`config.mk`:
```
export PLATFORM = asap7
export DESIGN_NAME = alu_issue_stage_flat
export DESIGN_NICKNAME = d
export VERILOG_FILES = /design/src/rtl/alu_issue_stage_if.sv /design/src/rtl/alu_issue_stage.sv /design/src/flat_wrapper.sv
export SDC_FILE = /design/constraint.sdc
export NUM_CORES = 2
export LEC_CHECK = 0
export ABC_AREA = 1
export BUFFER_PORTS_ARGS = -buffer_cell BUFx2_ASAP7_75t_R
export CAP_MARGIN = 25
export CORE_MARGIN = 0.5
export CORE_UTILIZATION = 69
export CORNER = BC
export CTS_BUF_LIST = BUFx16f_ASAP7_75t_R
export CTS_CLUSTER_SIZE = 25
export DETAILED_ROUTE_END_ITERATION = 10
export PLACE_DENSITY = 0.89
export SLEW_MARGIN = 20
export SYNTH_ARGS = -nofsm -noshare
export SYNTH_HDL_FRONTEND = slang
export SYNTH_SLANG_ARGS = --single-unit
export TNS_END_PERCENT = 20
```
`constraint.sdc`:
```
# times in ps, capacitances in fF
create_clock -name clk -period 375 [get_ports clk]
set_clock_uncertainty 5 [all_clocks]
set_input_delay 18.75 -clock clk [delete_from_list [all_inputs] [get_ports clk]]
set_output_delay 18.75 -clock clk [all_outputs]
set_load 0.5 [all_outputs]
```
`src/rtl/alu_issue_stage_if.sv`:
```
// Handshake and data bundle between the issue stage, its instruction source and the ALU.
// Latency: n/a (signal bundle only).
// Backpressure: in_valid/in_ready on the instruction side; the ALU side is free-running.
interface alu_issue_stage_if #(
    parameter int XLEN = 32
);
    logic            in_valid;
    logic            in_ready;
    logic [31:0]     in_instr;
    logic [XLEN-1:0] alu_A;
    logic [XLEN-1:0] alu_B;
    logic [31:0]     alu_instr;
    logic [XLEN-1:0] alu_result;
    logic [4:0]      dbg_raddr;
    logic [XLEN-1:0] dbg_rdata;
    logic            busy;

    // Environment side: instruction source, ALU result return and debug port.
    modport master (
        output in_valid, in_instr, alu_result, dbg_raddr,
        input  in_ready, alu_A, alu_B, alu_instr, dbg_rdata, busy
    );

    // Issue stage side.
    modport slave (
        input  in_valid, in_instr, alu_result, dbg_raddr,
        output in_ready, alu_A, alu_B, alu_instr, dbg_rdata, busy
    );
endinterface

```
`src/rtl/alu_issue_stage.sv`:
```
// Issue/operand-fetch stage for a 2-stage ALU: regfile, decode, bypass, stall, writeback.
// Latency: issue is combinational in the accept cycle; result written back two cycles later.
// Backpressure: in_ready drops for one cycle on a distance-1 RAW hazard and during reset.
module alu_issue_stage #(
    parameter int XLEN  = 32,
    parameter int NREGS = 32
) (
    input logic               clk,
    input logic               rst_n,
    alu_issue_stage_if.slave  io_bus
);

    localparam logic [6:0]      OP_R_TYPE    = 7'b0110011;
    localparam logic [6:0]      OP_I_TYPE    = 7'b0010011;
    localparam logic [31:0]     BUBBLE_INSTR = 32'h0000_0013;

    // In-flight tracker: slot 1 is in ALU stage 1, slot 2 is on alu_result now.
    logic                r_v1;
    logic [4:0]          r_rd1;
    logic                r_v2;
    logic [4:0]          r_rd2;

    // Integer register file; entry 0 is never written so it stays zero.
    logic [XLEN-1:0]     r_regfile [NREGS];

    // Decode
    logic [6:0]          w_opcode;
    logic [4:0]          w_rd;
    logic [4:0]          w_rs1;
    logic [4:0]          w_rs2;
    logic                w_is_r;
    logic                w_is_i;
    logic                w_supported;
    logic [XLEN-1:0]     w_imm;
    logic                w_hazard;
    logic                w_ready;
    logic                w_issue;
    logic [XLEN-1:0]     w_op_rs1;
    logic [XLEN-1:0]     w_op_rs2;
    logic [XLEN-1:0]     w_alu_a;
    logic [XLEN-1:0]     w_alu_b;
    logic [31:0]         w_alu_instr;

    assign w_opcode    = io_bus.in_instr[6:0];
    assign w_rd        = io_bus.in_instr[11:7];
    assign w_rs1       = io_bus.in_instr[19:15];
    assign w_rs2       = io_bus.in_instr[24:20];
    assign w_is_r      = (w_opcode == OP_R_TYPE);
    assign w_is_i      = (w_opcode == OP_I_TYPE);
    assign w_supported = w_is_r || w_is_i;
    assign w_imm       = {{(XLEN-12){io_bus.in_instr[31]}}, io_bus.in_instr[31:20]};

    // Operand read: x0 is hard zero, then the result leaving the ALU, then the regfile.
    // The bypass also covers a writeback landing in the same cycle as the read.
    function automatic logic [XLEN-1:0] f_operand(
        input logic [4:0]      r,
        input logic [XLEN-1:0] rf_val,
        input logic            v2,
        input logic [4:0]      rd2,
        input logic [XLEN-1:0] result
    );
        if (r == 5'd0)
            return '0;
        else if (v2 && (rd2 == r))
            return result;
        else
            return rf_val;
    endfunction

    assign w_op_rs1 = f_operand(w_rs1, r_regfile[w_rs1], r_v2, r_rd2, io_bus.alu_result);
    assign w_op_rs2 = f_operand(w_rs2, r_regfile[w_rs2], r_v2, r_rd2, io_bus.alu_result);

    // A producer in ALU stage 1 has no result yet, so a consumer must wait one cycle
    // and pick it up from the bypass. Unsupported opcodes read nothing and never wait.
    // Checking slot 1 first also guarantees the youngest writer of a register wins.
    always_comb begin
        w_hazard = 1'b0;
        if (w_supported && r_v1 && (r_rd1 != 5'd0)) begin
            if (r_rd1 == w_rs1)
                w_hazard = 1'b1;
            else if (w_is_r && (r_rd1 == w_rs2))
                w_hazard = 1'b1;
        end
    end

    // Reset holds the stage closed regardless of clock activity.
    assign w_ready = rst_n && !w_hazard;
    assign w_issue = io_bus.in_valid && w_ready && w_supported;

    // ALU drive: real operands on issue, otherwise the canonical nop bubble.
    always_comb begin
        w_alu_instr = BUBBLE_INSTR;
        w_alu_a     = '0;
        w_alu_b     = '0;
        if (w_issue) begin
            w_alu_instr = io_bus.in_instr;
            w_alu_a     = w_op_rs1;
            w_alu_b     = w_is_r ? w_op_rs2 : w_imm;
        end
    end

    // Shift the in-flight tracker; bubbles and unsupported opcodes enter as empty slots.
    always_ff @(posedge clk or negedge rst_n) begin
        if (!rst_n) begin
            r_v1  <= 1'b0;
            r_rd1 <= 5'd0;
            r_v2  <= 1'b0;
            r_rd2 <= 5'd0;
        end else begin
            r_v2  <= r_v1;
            r_rd2 <= r_rd1;
            r_v1  <= w_issue;
            r_rd1 <= w_issue ? w_rd : 5'd0;
        end
    end

    // Write back the emerging ALU result; reset clears the file and drops in-flight results.
    always_ff @(posedge clk or negedge rst_n) begin
        if (!rst_n) begin
            for (int i = 0; i < NREGS; i++)
                r_regfile[i] <= '0;
        end else if (r_v2 && (r_rd2 != 5'd0)) begin
            r_regfile[r_rd2] <= io_bus.alu_result;
        end
    end

    assign io_bus.in_ready  = w_ready;
    assign io_bus.alu_instr = w_alu_instr;
    assign io_bus.alu_A     = w_alu_a;
    assign io_bus.alu_B     = w_alu_b;
    assign io_bus.busy      = r_v1 | r_v2;
    // Debug view is the architectural file only, so a same-cycle writeback shows next cycle.
    assign io_bus.dbg_rdata = r_regfile[io_bus.dbg_raddr];

endmodule

```
`src/flat_wrapper.sv`:
```
// flat-port wrapper written by rule: the top's interface ports become plain ports
module alu_issue_stage_flat 
#(
    parameter int XLEN  = 32,
    parameter int NREGS = 32
)
  (clk, rst_n, io_bus_in_valid, io_bus_in_instr, io_bus_alu_result, io_bus_dbg_raddr, io_bus_in_ready, io_bus_alu_A, io_bus_alu_B, io_bus_alu_instr, io_bus_dbg_rdata, io_bus_busy);
  alu_issue_stage_if #(.XLEN(XLEN)) io_bus_i ();
  input logic clk;
  input logic rst_n;
  input wire logic [$bits(io_bus_i.in_valid)-1:0] io_bus_in_valid;
  input wire logic [$bits(io_bus_i.in_instr)-1:0] io_bus_in_instr;
  input wire logic [$bits(io_bus_i.alu_result)-1:0] io_bus_alu_result;
  input wire logic [$bits(io_bus_i.dbg_raddr)-1:0] io_bus_dbg_raddr;
  output wire logic [$bits(io_bus_i.in_ready)-1:0] io_bus_in_ready;
  output wire logic [$bits(io_bus_i.alu_A)-1:0] io_bus_alu_A;
  output wire logic [$bits(io_bus_i.alu_B)-1:0] io_bus_alu_B;
  output wire logic [$bits(io_bus_i.alu_instr)-1:0] io_bus_alu_instr;
  output wire logic [$bits(io_bus_i.dbg_rdata)-1:0] io_bus_dbg_rdata;
  output wire logic [$bits(io_bus_i.busy)-1:0] io_bus_busy;
  assign io_bus_i.in_valid = io_bus_in_valid;
  assign io_bus_i.in_instr = io_bus_in_instr;
  assign io_bus_i.alu_result = io_bus_alu_result;
  assign io_bus_i.dbg_raddr = io_bus_dbg_raddr;
  assign io_bus_in_ready = io_bus_i.in_ready;
  assign io_bus_alu_A = io_bus_i.alu_A;
  assign io_bus_alu_B = io_bus_i.alu_B;
  assign io_bus_alu_instr = io_bus_i.alu_instr;
  assign io_bus_dbg_rdata = io_bus_i.dbg_rdata;
  assign io_bus_busy = io_bus_i.busy;
  alu_issue_stage #(.XLEN(XLEN), .NREGS(NREGS)) u_core (.clk(clk), .rst_n(rst_n), .io_bus(io_bus_i));
endmodule
```
`asap7_excerpts/config.mk`:
```
# From asap7/config.mk (excerpt)
# The design's config.mk overrides what is set with ?=.
export DONT_USE_CELLS          = *x1p*_ASAP7* *xp*_ASAP7*
export DONT_USE_CELLS          += SDF* ICG*
export IO_PLACER_H             ?= M4
export IO_PLACER_V             ?= M5
export MIN_ROUTING_LAYER       ?= M2
export MIN_CLK_ROUTING_LAYER   ?= M4
export MAX_ROUTING_LAYER       ?= M7
```
`asap7_excerpts/tech.lef`:
```
# From asap7/lef/asap7_tech_1x_201209.lef (excerpt)
LAYER M2
  TYPE ROUTING ;
  DIRECTION HORIZONTAL ;
  WIDTH 0.018 ;
  PITCH 0.045 0.036 ;
END M2
LAYER M3
  TYPE ROUTING ;
  DIRECTION VERTICAL ;
  PITCH 0.036 ;
  WIDTH 0.018 ;
END M3
LAYER M4
  TYPE ROUTING ;
  DIRECTION HORIZONTAL ;
  PITCH 0.048 ;
  WIDTH 0.024 ;
END M4
LAYER M5
  TYPE ROUTING ;
  DIRECTION VERTICAL ;
  PITCH 0.048 ;
  WIDTH 0.024 ;
END M5
LAYER M6
  TYPE ROUTING ;
  DIRECTION HORIZONTAL ;
  PITCH 0.064 ;
  WIDTH 0.032 ;
END M6
LAYER M7
  TYPE ROUTING ;
  DIRECTION VERTICAL ;
  PITCH 0.064 ;
  WIDTH 0.032 ;
  TYPE ROUTING ;
  DIRECTION VERTICAL ;
END M7
# From asap7/lef/asap7sc7p5t_28_R_1x_220121a.lef (excerpt)
SITE asap7sc7p5t
  CLASS CORE ;
  SIZE 0.054 BY 0.270 ;
END asap7sc7p5t
```
`asap7_excerpts/setRC.tcl`:
```
# From asap7/setRC.tcl (excerpt)
# kohm/um and fF/um, for estimates until the routed wires are extracted.
set_layer_rc -layer M2 -resistance 4.62311E-02 -capacitance 1.84542E-01
set_layer_rc -layer M3 -resistance 3.63251E-02 -capacitance 1.53955E-01
set_layer_rc -layer M4 -resistance 2.03083E-02 -capacitance 1.89434E-01
set_layer_rc -layer M5 -resistance 1.93005E-02 -capacitance 1.71593E-01
set_layer_rc -layer M6 -resistance 1.18619E-02 -capacitance 1.76146E-01
set_layer_rc -layer M7 -resistance 1.25311E-02 -capacitance 1.47030E-01
set_wire_rc -signal -resistance 3.23151E-02 -capacitance 1.73323E-01
set_wire_rc -clock -resistance 5.13971E-02 -capacitance 1.44549E-01
```
`asap7_excerpts/cells.lib`:
```
/* Excerpt of the cell library that the flow read, with its values unchanged. Cells: for some kinds
   of gate, the type with the most total area after synthesis. Some cells of the worst setup path
   after synthesis are included. Some of that path's arcs have their delay table, with only the
   index points near the path's slews and loads. Of an arc's conditions, only those that set its
   delay on the path are kept. Further tables are examples, with their first few index points only.
   All files have the units and conditions of the first. Other cells, attributes and tables are
   omitted. */
/* asap7/lib/NLDM/asap7sc7p5t_AO_RVT_FF_nldm_211120.lib.gz */
library (asap7sc7p5t_AO_RVT_FF_nldm_211120) {
  delay_model : table_lookup;
  capacitive_load_unit (1,ff);
  leakage_power_unit : "1pW";
  time_unit : "1ps";
  voltage_unit : "1V";
  nom_temperature : 0;
  nom_voltage : 0.77;
  operating_conditions (PVT_0P77V_0C) {
    process : 1;
    temperature : 0;
    voltage : 0.77;
  }
  lu_table_template (delay_template_7x7_x1) {
    variable_1 : input_net_transition;
    variable_2 : total_output_net_capacitance;
  }
  power_lut_template (power_template_7x7_x1) {
    variable_1 : input_transition_time;
    variable_2 : total_output_net_capacitance;
  }
  cell (AO21x1_ASAP7_75t_R) {
    area : 0.08748;
    leakage_power () {
      value : 82.0151;
    }
    pin (Y) {
      direction : output;
      function : "(A1 * A2) + (B)";
      internal_power () {
        related_pin : "B";
        when : "(!A1 * !A2)";
        rise_power (power_template_7x7_x1) {
          index_1 ("5, 10");
          index_2 ("0.72, 1.44");
          values ( \
            "0.124563, 0.130423", \
            "0.118582, 0.123404" \
          );
        }
      }
    }
    pin (A1) {
      direction : input;
      capacitance : 0.620008;
      rise_capacitance : 0.620008;
      fall_capacitance : 0.611597;
    }
    pin (A2) {
      direction : input;
      capacitance : 0.634173;
      rise_capacitance : 0.634173;
      fall_capacitance : 0.634001;
    }
    pin (B) {
      direction : input;
      capacitance : 0.634463;
      rise_capacitance : 0.626818;
      fall_capacitance : 0.634463;
    }
  }
  cell (AOI21x1_ASAP7_75t_R) {
    area : 0.11664;
    pin (Y) {
      direction : output;
      function : "(!A1 * !B) + (!A2 * !B)";
      timing () {
        related_pin : "B";
        timing_sense : negative_unate;
        timing_type : combinational;
        when : "(A1 * !A2)";
        cell_rise (delay_template_7x7_x1) {
          index_1 ("5, 10");
          index_2 ("2.88, 5.76");
          values ( \
            "13.229, 20.5693", \
            "14.6989, 22.0752" \
          );
        }
      }
    }
    pin (A1) {
      direction : input;
      capacitance : 1.23979;
      rise_capacitance : 1.22328;
      fall_capacitance : 1.23979;
    }
    pin (A2) {
      direction : input;
      capacitance : 1.08977;
      rise_capacitance : 1.08884;
      fall_capacitance : 1.08977;
    }
    pin (B) {
      direction : input;
      capacitance : 1.24162;
      rise_capacitance : 1.24162;
      fall_capacitance : 1.23913;
    }
  }
}
/* asap7/lib/NLDM/asap7sc7p5t_INVBUF_RVT_FF_nldm_220122.lib.gz */
library (asap7sc7p5t_INVBUF_RVT_FF_nldm_211120) {
  lu_table_template (delay_template_7x7_x1) {
    variable_1 : input_net_transition;
    variable_2 : total_output_net_capacitance;
  }
  cell (INVx2_ASAP7_75t_R) {
    area : 0.05832;
    pin (Y) {
      direction : output;
      function : "!A";
      timing () {
        related_pin : "A";
        timing_sense : negative_unate;
        timing_type : combinational;
        cell_rise (delay_template_7x7_x1) {
          index_1 ("10, 20, 40");
          index_2 ("1.44, 2.88");
          values ( \
            "6.27745, 8.52927", \
            "8.25895, 11.2629", \
            "10.978, 14.9511" \
          );
        }
      }
    }
    pin (A) {
      direction : input;
      capacitance : 1.32045;
      rise_capacitance : 1.31949;
      fall_capacitance : 1.32045;
    }
  }
}
/* asap7/lib/NLDM/asap7sc7p5t_OA_RVT_FF_nldm_211120.lib.gz */
library (asap7sc7p5t_OA_RVT_FF_nldm_211120) {
  lu_table_template (delay_template_7x7_x1) {
    variable_1 : input_net_transition;
    variable_2 : total_output_net_capacitance;
  }
  cell (OAI21x1_ASAP7_75t_R) {
    area : 0.11664;
    pin (Y) {
      direction : output;
      function : "(!A1 * !A2) + (!B)";
      timing () {
        related_pin : "A1";
        timing_sense : negative_unate;
        timing_type : combinational;
        cell_fall (delay_template_7x7_x1) {
          index_1 ("10, 20, 40");
          index_2 ("0.72, 1.44");
          values ( \
            "6.50992, 8.20331", \
            "7.56468, 9.48916", \
            "8.97011, 11.4134" \
          );
        }
      }
    }
    pin (A1) {
      direction : input;
      capacitance : 1.23921;
      rise_capacitance : 1.23921;
      fall_capacitance : 1.22492;
    }
    pin (A2) {
      direction : input;
      capacitance : 1.07892;
      rise_capacitance : 1.07761;
      fall_capacitance : 1.07892;
    }
    pin (B) {
      direction : input;
      capacitance : 1.37889;
      rise_capacitance : 1.37827;
      fall_capacitance : 1.37889;
    }
  }
}
/* asap7/lib/NLDM/asap7sc7p5t_SIMPLE_RVT_FF_nldm_211120.lib.gz */
library (asap7sc7p5t_SIMPLE_RVT_FF_nldm_250407) {
  lu_table_template (delay_template_7x7) {
    variable_1 : input_net_transition;
    variable_2 : total_output_net_capacitance;
  }
  cell (AND2x2_ASAP7_75t_R) {
    area : 0.08748;
    pin (Y) {
      direction : output;
      function : "(A * B)";
      timing () {
        related_pin : "A";
        timing_sense : positive_unate;
        timing_type : combinational;
        cell_fall (delay_template_7x7) {
          index_1 ("10, 20, 40, 80");
          index_2 ("1.44, 2.88, 5.76");
          values ( \
            "16.4898, 18.7461, 22.5859", \
            "19.8157, 22.0731, 25.917", \
            "25.0816, 27.4386, 31.3662", \
            "32.54, 35.0937, 39.1746" \
          );
        }
      }
    }
    pin (A) {
      direction : input;
      capacitance : 0.565527;
      rise_capacitance : 0.565527;
      fall_capacitance : 0.554236;
    }
    pin (B) {
      direction : input;
      capacitance : 0.577011;
      rise_capacitance : 0.576139;
      fall_capacitance : 0.577011;
    }
  }
  cell (NAND2x1_ASAP7_75t_R) {
    area : 0.08748;
    cell_leakage_power : 73.0228;
    leakage_power () {
      value : 73.0228;
    }
    pin (Y) {
      direction : output;
      function : "(!A) + (!B)";
    }
    pin (A) {
      direction : input;
      capacitance : 1.07898;
      rise_capacitance : 1.07898;
      fall_capacitance : 1.04531;
    }
    pin (B) {
      direction : input;
      capacitance : 1.08055;
      rise_capacitance : 1.07894;
      fall_capacitance : 1.08055;
    }
  }
  cell (NOR3x2_ASAP7_75t_R) {
    area : 0.2916;
    pin (Y) {
      direction : output;
      function : "(!A * !B * !C)";
      timing () {
        related_pin : "A";
        timing_sense : negative_unate;
        timing_type : combinational;
        cell_fall (delay_template_7x7) {
          index_1 ("10, 20, 40");
          index_2 ("5.76, 11.52, 23.04");
          values ( \
            "13.8524, 20.7942, 34.3865", \
            "16.8942, 23.8987, 37.5592", \
            "21.4776, 29.9639, 43.8891" \
          );
        }
      }
    }
    pin (A) {
      direction : input;
      capacitance : 2.90047;
      rise_capacitance : 2.90047;
      fall_capacitance : 2.88995;
    }
    pin (B) {
      direction : input;
      capacitance : 2.83544;
      rise_capacitance : 2.73629;
      fall_capacitance : 2.83544;
    }
    pin (C) {
      direction : input;
      capacitance : 2.63188;
      rise_capacitance : 2.52492;
      fall_capacitance : 2.63188;
    }
  }
}
/* asap7/lib/NLDM/asap7sc7p5t_SEQ_RVT_FF_nldm_220123.lib */
library (asap7sc7p5t_SEQ_RVT_FF_nldm_220123) {
  lu_table_template (delay_template_7x7) {
    variable_1 : input_net_transition;
    variable_2 : total_output_net_capacitance;
  }
  power_lut_template (passive_power_template_7x1) {
    variable_1 : input_transition_time;
  }
  cell (DFFASRHQNx1_ASAP7_75t_R) {
    area : 0.37908;
    leakage_power () {
      value : 190.671;
    }
    pin (QN) {
      direction : output;
      function : "IQN";
      timing () {
        related_pin : "CLK";
        timing_sense : non_unate;
        timing_type : rising_edge;
        cell_rise (delay_template_7x7) {
          index_1 ("5, 10");
          index_2 ("1.44, 2.88, 5.76, 11.52");
          values ( \
            "40.4758, 46.3054, 55.9834, 72.4464", \
            "42.001, 47.8334, 57.5094, 74.0094" \
          );
        }
      }
    }
    pin (CLK) {
      direction : input;
      capacitance : 0.503152;
      rise_capacitance : 0.503152;
      fall_capacitance : 0.502958;
      internal_power () {
        when : "(!D * !RESETN * !SETN * !QN)";
        rise_power (passive_power_template_7x1) {
          index_1 ("5, 10, 20");
          values ( \
            "0.3345, 0.32966, 0.324972" \
          );
        }
      }
    }
    pin (D) {
      direction : input;
      capacitance : 0.623429;
      rise_capacitance : 0.623429;
      fall_capacitance : 0.620511;
    }
    pin (RESETN) {
      direction : input;
      capacitance : 0.802909;
      rise_capacitance : 0.802909;
      fall_capacitance : 0.800303;
    }
    pin (SETN) {
      direction : input;
      capacitance : 1.16446;
      rise_capacitance : 1.16211;
      fall_capacitance : 1.16446;
    }
    ff (IQN,IQNN) {
      clear : "!SETN";
      clocked_on : "CLK";
      next_state : "!D";
      preset : "!RESETN";
    }
  }
}
```
; Word-level counts from Yosys, hierarchy flattened
; Cells that the tools add are included.
[op_classes]
magnitude_cmp = 5
eq_ne = 6
mux = 24
bitwise_logic = 5
reduce_logical = 16
[op_table]
columns = operator, count
row1 = bitwise mux 1024 bit, 1
row2 = binary-select mux 32 bit (select 5 bit), 3
row3 = two-way mux 32 bit, 15
row4 = demux 32 bit (select 5 bit), 1
row5 = greater-or-equal comparator 6 bit (second input constant), 4
row6 = NOT 5 -> 6 bit, 4
row7 = equality test 5 bit, 4
row8 = logical AND 1 bit, 10
row9 = logical NOT 5 bit, 2
row10 = nonzero test 5 bit, 2
row11 = equality test 7 x 5 -> 1 bit (second input constant), 1
row12 = equality test 7 x 6 -> 1 bit (second input constant), 1
row13 = less-than comparator 6 x 1 -> 1 bit (second input constant), 1
row14 = two-way mux 5 bit, 1
row15 = two-way mux 1 bit, 3
row16 = logical NOT 1 bit, 1
row17 = logical OR 1 bit, 1
row18 = OR 1 bit, 1
[word_totals]
regBits = 1036

; Logic depth before layout (Yosys ltp)
[depth]
depth_word = 10
mapped_depth = 12
ltp_nobuf = 9

; Least setup slack after synthesis
; No wires, ideal clock.
[synth_path]
path_type = register -> output
from = reg u_core.r_v2
to = out io_bus_alu_B[18]
arrival_ps = 209.4
required_ps = 351.2
slack_ps = 141.8
stages_incl_launch_ff = 11
cell_sequence = DFFASRHQNx1 NOR2x1 AND2x2 AOI21x1 NOR3x2 INVx2 BUFx6f BUFx4f OAI21x1 NOR2x1 OAI21x1
[synth_between]
elab_chain_len = 5
[synth_rtl]
columns = element, line_no
row1 = start: declaration, alu_issue_stage.sv:20  ; logic r_v2;
row2 = start signal: assignment, alu_issue_stage.sv:110  ; r_v2 <= r_v1;
row3 = logical AND 1 bit, alu_issue_stage.sv:64  ; else if (v2 && (rd2 == r))
row4 = two-way mux 32 bit, alu_issue_stage.sv:64
row5 = two-way mux 32 bit, alu_issue_stage.sv:62  ; if (r == 5'd0)
row6 = two-way mux 32 bit, alu_issue_stage.sv:98  ; w_alu_b = w_is_r ? w_op_rs2 : w_imm;
row7 = two-way mux 32 bit, alu_issue_stage.sv:95  ; if (w_issue) begin
row8 = end: declaration, flat_wrapper.sv:17  ; output wire logic [$bits(io_bus_i.alu_B)-1:0] io_bus_alu_B;
; Every way passes these cells.

; Worst setup path in the final report
; Ends and elaborated chain as after synthesis.

; The excerpt's cells in the synthesized netlist
[synth_cell_usage]
columns = cell_type, count, area_um2
row1 = DFFASRHQNx1, 1004, 380.596
row2 = AO21x1, 2688, 235.146
row3 = NAND2x1, 1352, 118.273
row4 = OAI21x1, 533, 62.169
row5 = AOI21x1, 488, 56.920
row6 = AND2x2, 101, 8.835
row7 = INVx2, 9, 0.525
row8 = NOR3x2, 1, 0.292
row9 = types not in the excerpt (32), 3084, 273.958
row10 = all cells, 9260, 1136.715

; Worst setup path after synthesis, arc by arc
; No wires, ideal clock.
[synth_launch]
path_type = register -> output
launch_clk_at_ps = 0.0
[synth_path_arcs]
columns = cell_type, pins, edges, input_transition_ps, fanout, output_load_fF, cell_delay_ps, out_arrival_ps
row1 = DFFASRHQNx1, CLK->QN, rise->rise, 0.0, 4, 3.45, 46.7, 46.7
row2 = NOR2x1, A->Y, rise->fall, 30.7, 8, 4.97, 25.0, 71.7
row3 = AND2x2, A->Y, fall->fall, 32.5, 1, 1.24, 22.8, 94.5
row4 = AOI21x1, B->Y, fall->rise, 7.6, 1, 2.90, 14.0, 108.5
row5 = NOR3x2, A->Y, rise->fall, 22.6, 9, 8.01, 20.3, 128.8
row6 = INVx2, A->Y, fall->rise, 30.3, 2, 1.91, 10.8, 139.6
row7 = BUFx6f, A->Y, rise->rise, 12.9, 10, 13.49, 19.0, 158.6
row8 = BUFx4f, A->Y, rise->rise, 17.0, 10, 13.78, 23.7, 182.3
row9 = OAI21x1, B->Y, rise->fall, 23.8, 1, 1.10, 11.3, 193.6
row10 = NOR2x1, B->Y, fall->rise, 13.5, 1, 1.24, 9.6, 203.2
row11 = OAI21x1, A1->Y, rise->fall, 12.5, 1, 0.50, 6.2, 209.4
[synth_capture]
arrival_ps = 209.4
required_ps = 351.2
slack_ps = 141.8

==> metrics <==
sequential-to-total area share from yosys stat=33.5%; area growth from synthesis to layout=6.41%; # IOs=202; #FFs+latches synth=1,004; Skew-Pair Late Insertion Delay=72 ps; Final Cell Area=1210 µm²; drt initial violations=3,455; via count=100,000; Netlist Area Pre-Place=1140 µm²; Synth cell types=40; final wirelength=38.2 mm; Starting Density=69.3%; final hold violations=0; ant diodes=0; vias in the first global route=86,400; worst-case clock buffer depth=3; DRC=0; Root Buffer=BUFx16f; row count=150; first-pass GRT wire length=54.0 mm; RSZ-0062 raised after global routing=yes; ratio of cells with drive above 1 in the final layout=18.1%; pre-CTS WS=47.3 ps; setup slack after layout=1.95 ps; status=complete, no violations; Cell Area, Placed=1180 µm²; most common cell after layout, fill and taps aside=AO21x1; Worst-path clk slew=20 ps; largest net degree at the start of global routing=113; Power per Cell Area=6380 nW/µm²; Max Transition Viols Final=0; Ys Warns=1; DR WL/cell=3.64 µm; ys async rst share=100%; Relative slew margins=9.52%; Setup CP Type=register to output port; CTS tree=done; Final min period=373 ps; FF/Latch Area=381 µm²; H-tree levels=2; die outline area=1730 µm²; Avg Cell Area, Syn=0.123 µm²; setup violators final=0; maximum net fanout on the critical path=35; Leak=608 nW; Worst EP required=351 ps; Routed Antenna Nets=0; kind of end point of the critical path=output port; crit path DAT=349 ps; fin crit share=99.5%; most frequent cells in the layout=2,688 x AO21x1, 1,329 x NAND2x1, 1,007 x TIEHIx1, 1,004 x DFFASRHQNx1, 804 x OA21x2; CTS Buf Count=54; Top FF cell, synth=DFFASRHQNx1; dpl hpwl=24.0 mm; Port Buffers=195; GRT Resource Usage Total=25.9%; CTS sink cnt=1,004; grt ovf=0; router iterations before antenna repair=5; HP Class=input pin to register; RePlAce Congestion=0.651; Via density=9.57; area of the multi-input gates=668 µm²; die height=41.6 µm; fmax=2680 MHz; CORE AREA=1640 µm²; max-cap violations=0; Nets=10,100; peak supply drop=5.72 mV; die width=41.6 µm; Post-Synthesis Cells=9,260; WHS=9.74 ps; # fillers=7,851; CP startpoint kind=register; Worst-Margin Slew=290 ps
[synthesized netlist by cell type, types with 2 or more instances]
library cell | n | area, µm²
NOR2x1 | 574 | 50.2
AOI211x1 | 38 | 6.65
INVx2 | 9 | 0.525
XOR2x1 | 2 | 0.350
OAI21x1 | 533 | 62.2
OR2x2 | 6 | 0.525
BUFx2 | 845 | 61.6
AO32x1 | 41 | 4.78
NAND2x1 | 1352 | 118
XOR2x2 | 9 | 1.44
NOR3x1 | 27 | 4.33
BUFx4f | 4 | 0.467
AOI21x1 | 488 | 56.9
BUFx4 | 13 | 1.33
NAND3x1 | 65 | 10.4
AOI22x1 | 6 | 0.875
XNOR2x2 | 6 | 0.962
NOR2x2 | 4 | 0.583
INVx1 | 365 | 16.0
OA211x2 | 43 | 5.02
DFFASRHQNx1 | 1004 | 381
OA22x2 | 9 | 1.31
AO221x1 | 64 | 9.33
BUFx5 | 16 | 1.87
NAND2x2 | 5 | 0.729
OR3x1 | 2 | 0.175
OA21x2 | 804 | 82.1
AND2x2 | 101 | 8.84
BUFx3 | 65 | 5.69
AO21x1 | 2688 | 235
BUFx6f | 14 | 2.04
AND3x1 | 50 | 4.37
[logic make-up after synthesis]
logic type	Yosys count	synth area share [%]
AOI/OAI and AO/OA	4715	40.9
and+or+nand+nor	2190	17.5
buffers and inverters	1332	7.88
DFF	1004	33.5
xor gates and xnor gates	17	0.242
other	2	0.00770
[routing by layer]
metal / GRT usage (%) / wire [µm] / vias to the layer above
M1: - / - / 32300
M6: 0.135 / 171 / 5
M5: 9.27 / 2440 / 184
M4: 13.3 / 9830 / 2080
M3: 51.0 / 17700 / 14600
M7: 0.0643 / 11 / -
M2: 54.4 / 8040 / 51200
[report_power, final]
part	internal, mW	switching [mW]
Sequential	2.48	0.0460
Combinational	0.823	1.43
Clock	1.39	1.55
[path summary, 6_finish.rpt]
kind	start	endpoint	slack, ps	depth (start not counted)
min in group asynchronous	rst_n	u_core.r_regfile[718]	11	4
hold / removal	io_bus_alu_result[20]	u_core.r_regfile[660]	10	5
setup / recovery	u_core.r_v2	io_bus_alu_B[18]	2	9
setup reg to reg	u_core.r_rd2[0]	u_core.r_regfile[912]	53	4
max in group asynchronous	rst_n	u_core.r_regfile[423]	133	6
hold reg to reg	u_core.r_rd1[3]	u_core.r_rd2[3]	39	1
[registers in the layout, indices dropped and copies added, names as in the netlist]
name and count:
u_core.r_rd1 5, u_core.r_regfile 992, u_core.r_v1 1, u_core.r_v2 1, u_core.r_rd2 5
[through the flow]
stage,util (%),total power [mW],instances,setup TNS (ps)
4_1_cts,73.7,7.58,10500,0
3_5_place_dp,71.9,4.72,10300,0
3_3_place_gp,71.9,4.70,10300,0
6_report,73.7,7.72,10500,0
2_1_floorplan,-,4.32,10300,0
5_1_grt,73.7,7.79,10500,-15.4
[final cells by class]
cell class	count	area share, %
multi-input combinational	6922	55.2
sequential	1004	31.5
timing repair buffer	702	5.65
tie	1010	3.65
clock buffer	55	1.46
inverter	375	1.41
tap	376	0.906
clock inverter	40	0.216
[repair_timing]
action	in CTS	in global routing
setup buffers	7	2
gates resized for setup	1	5
hold endpoints to repair	977	0
pin swaps	1	5
hold buffers	128	0
setup endpoints to repair	60	30
[critical path, cell delays in order, from the launching register on]
cell         delay [ps]
DFFASRHQNx1          58
NOR2x2               24
AND2x2               23
AOI21x1              15
NOR3x2               14
BUFx4f               37
NAND2x1              28
NAND3x1              10
OAI21x1              17
BUFx2                17
No activity file was read; power rests on OpenSTA's default activity.
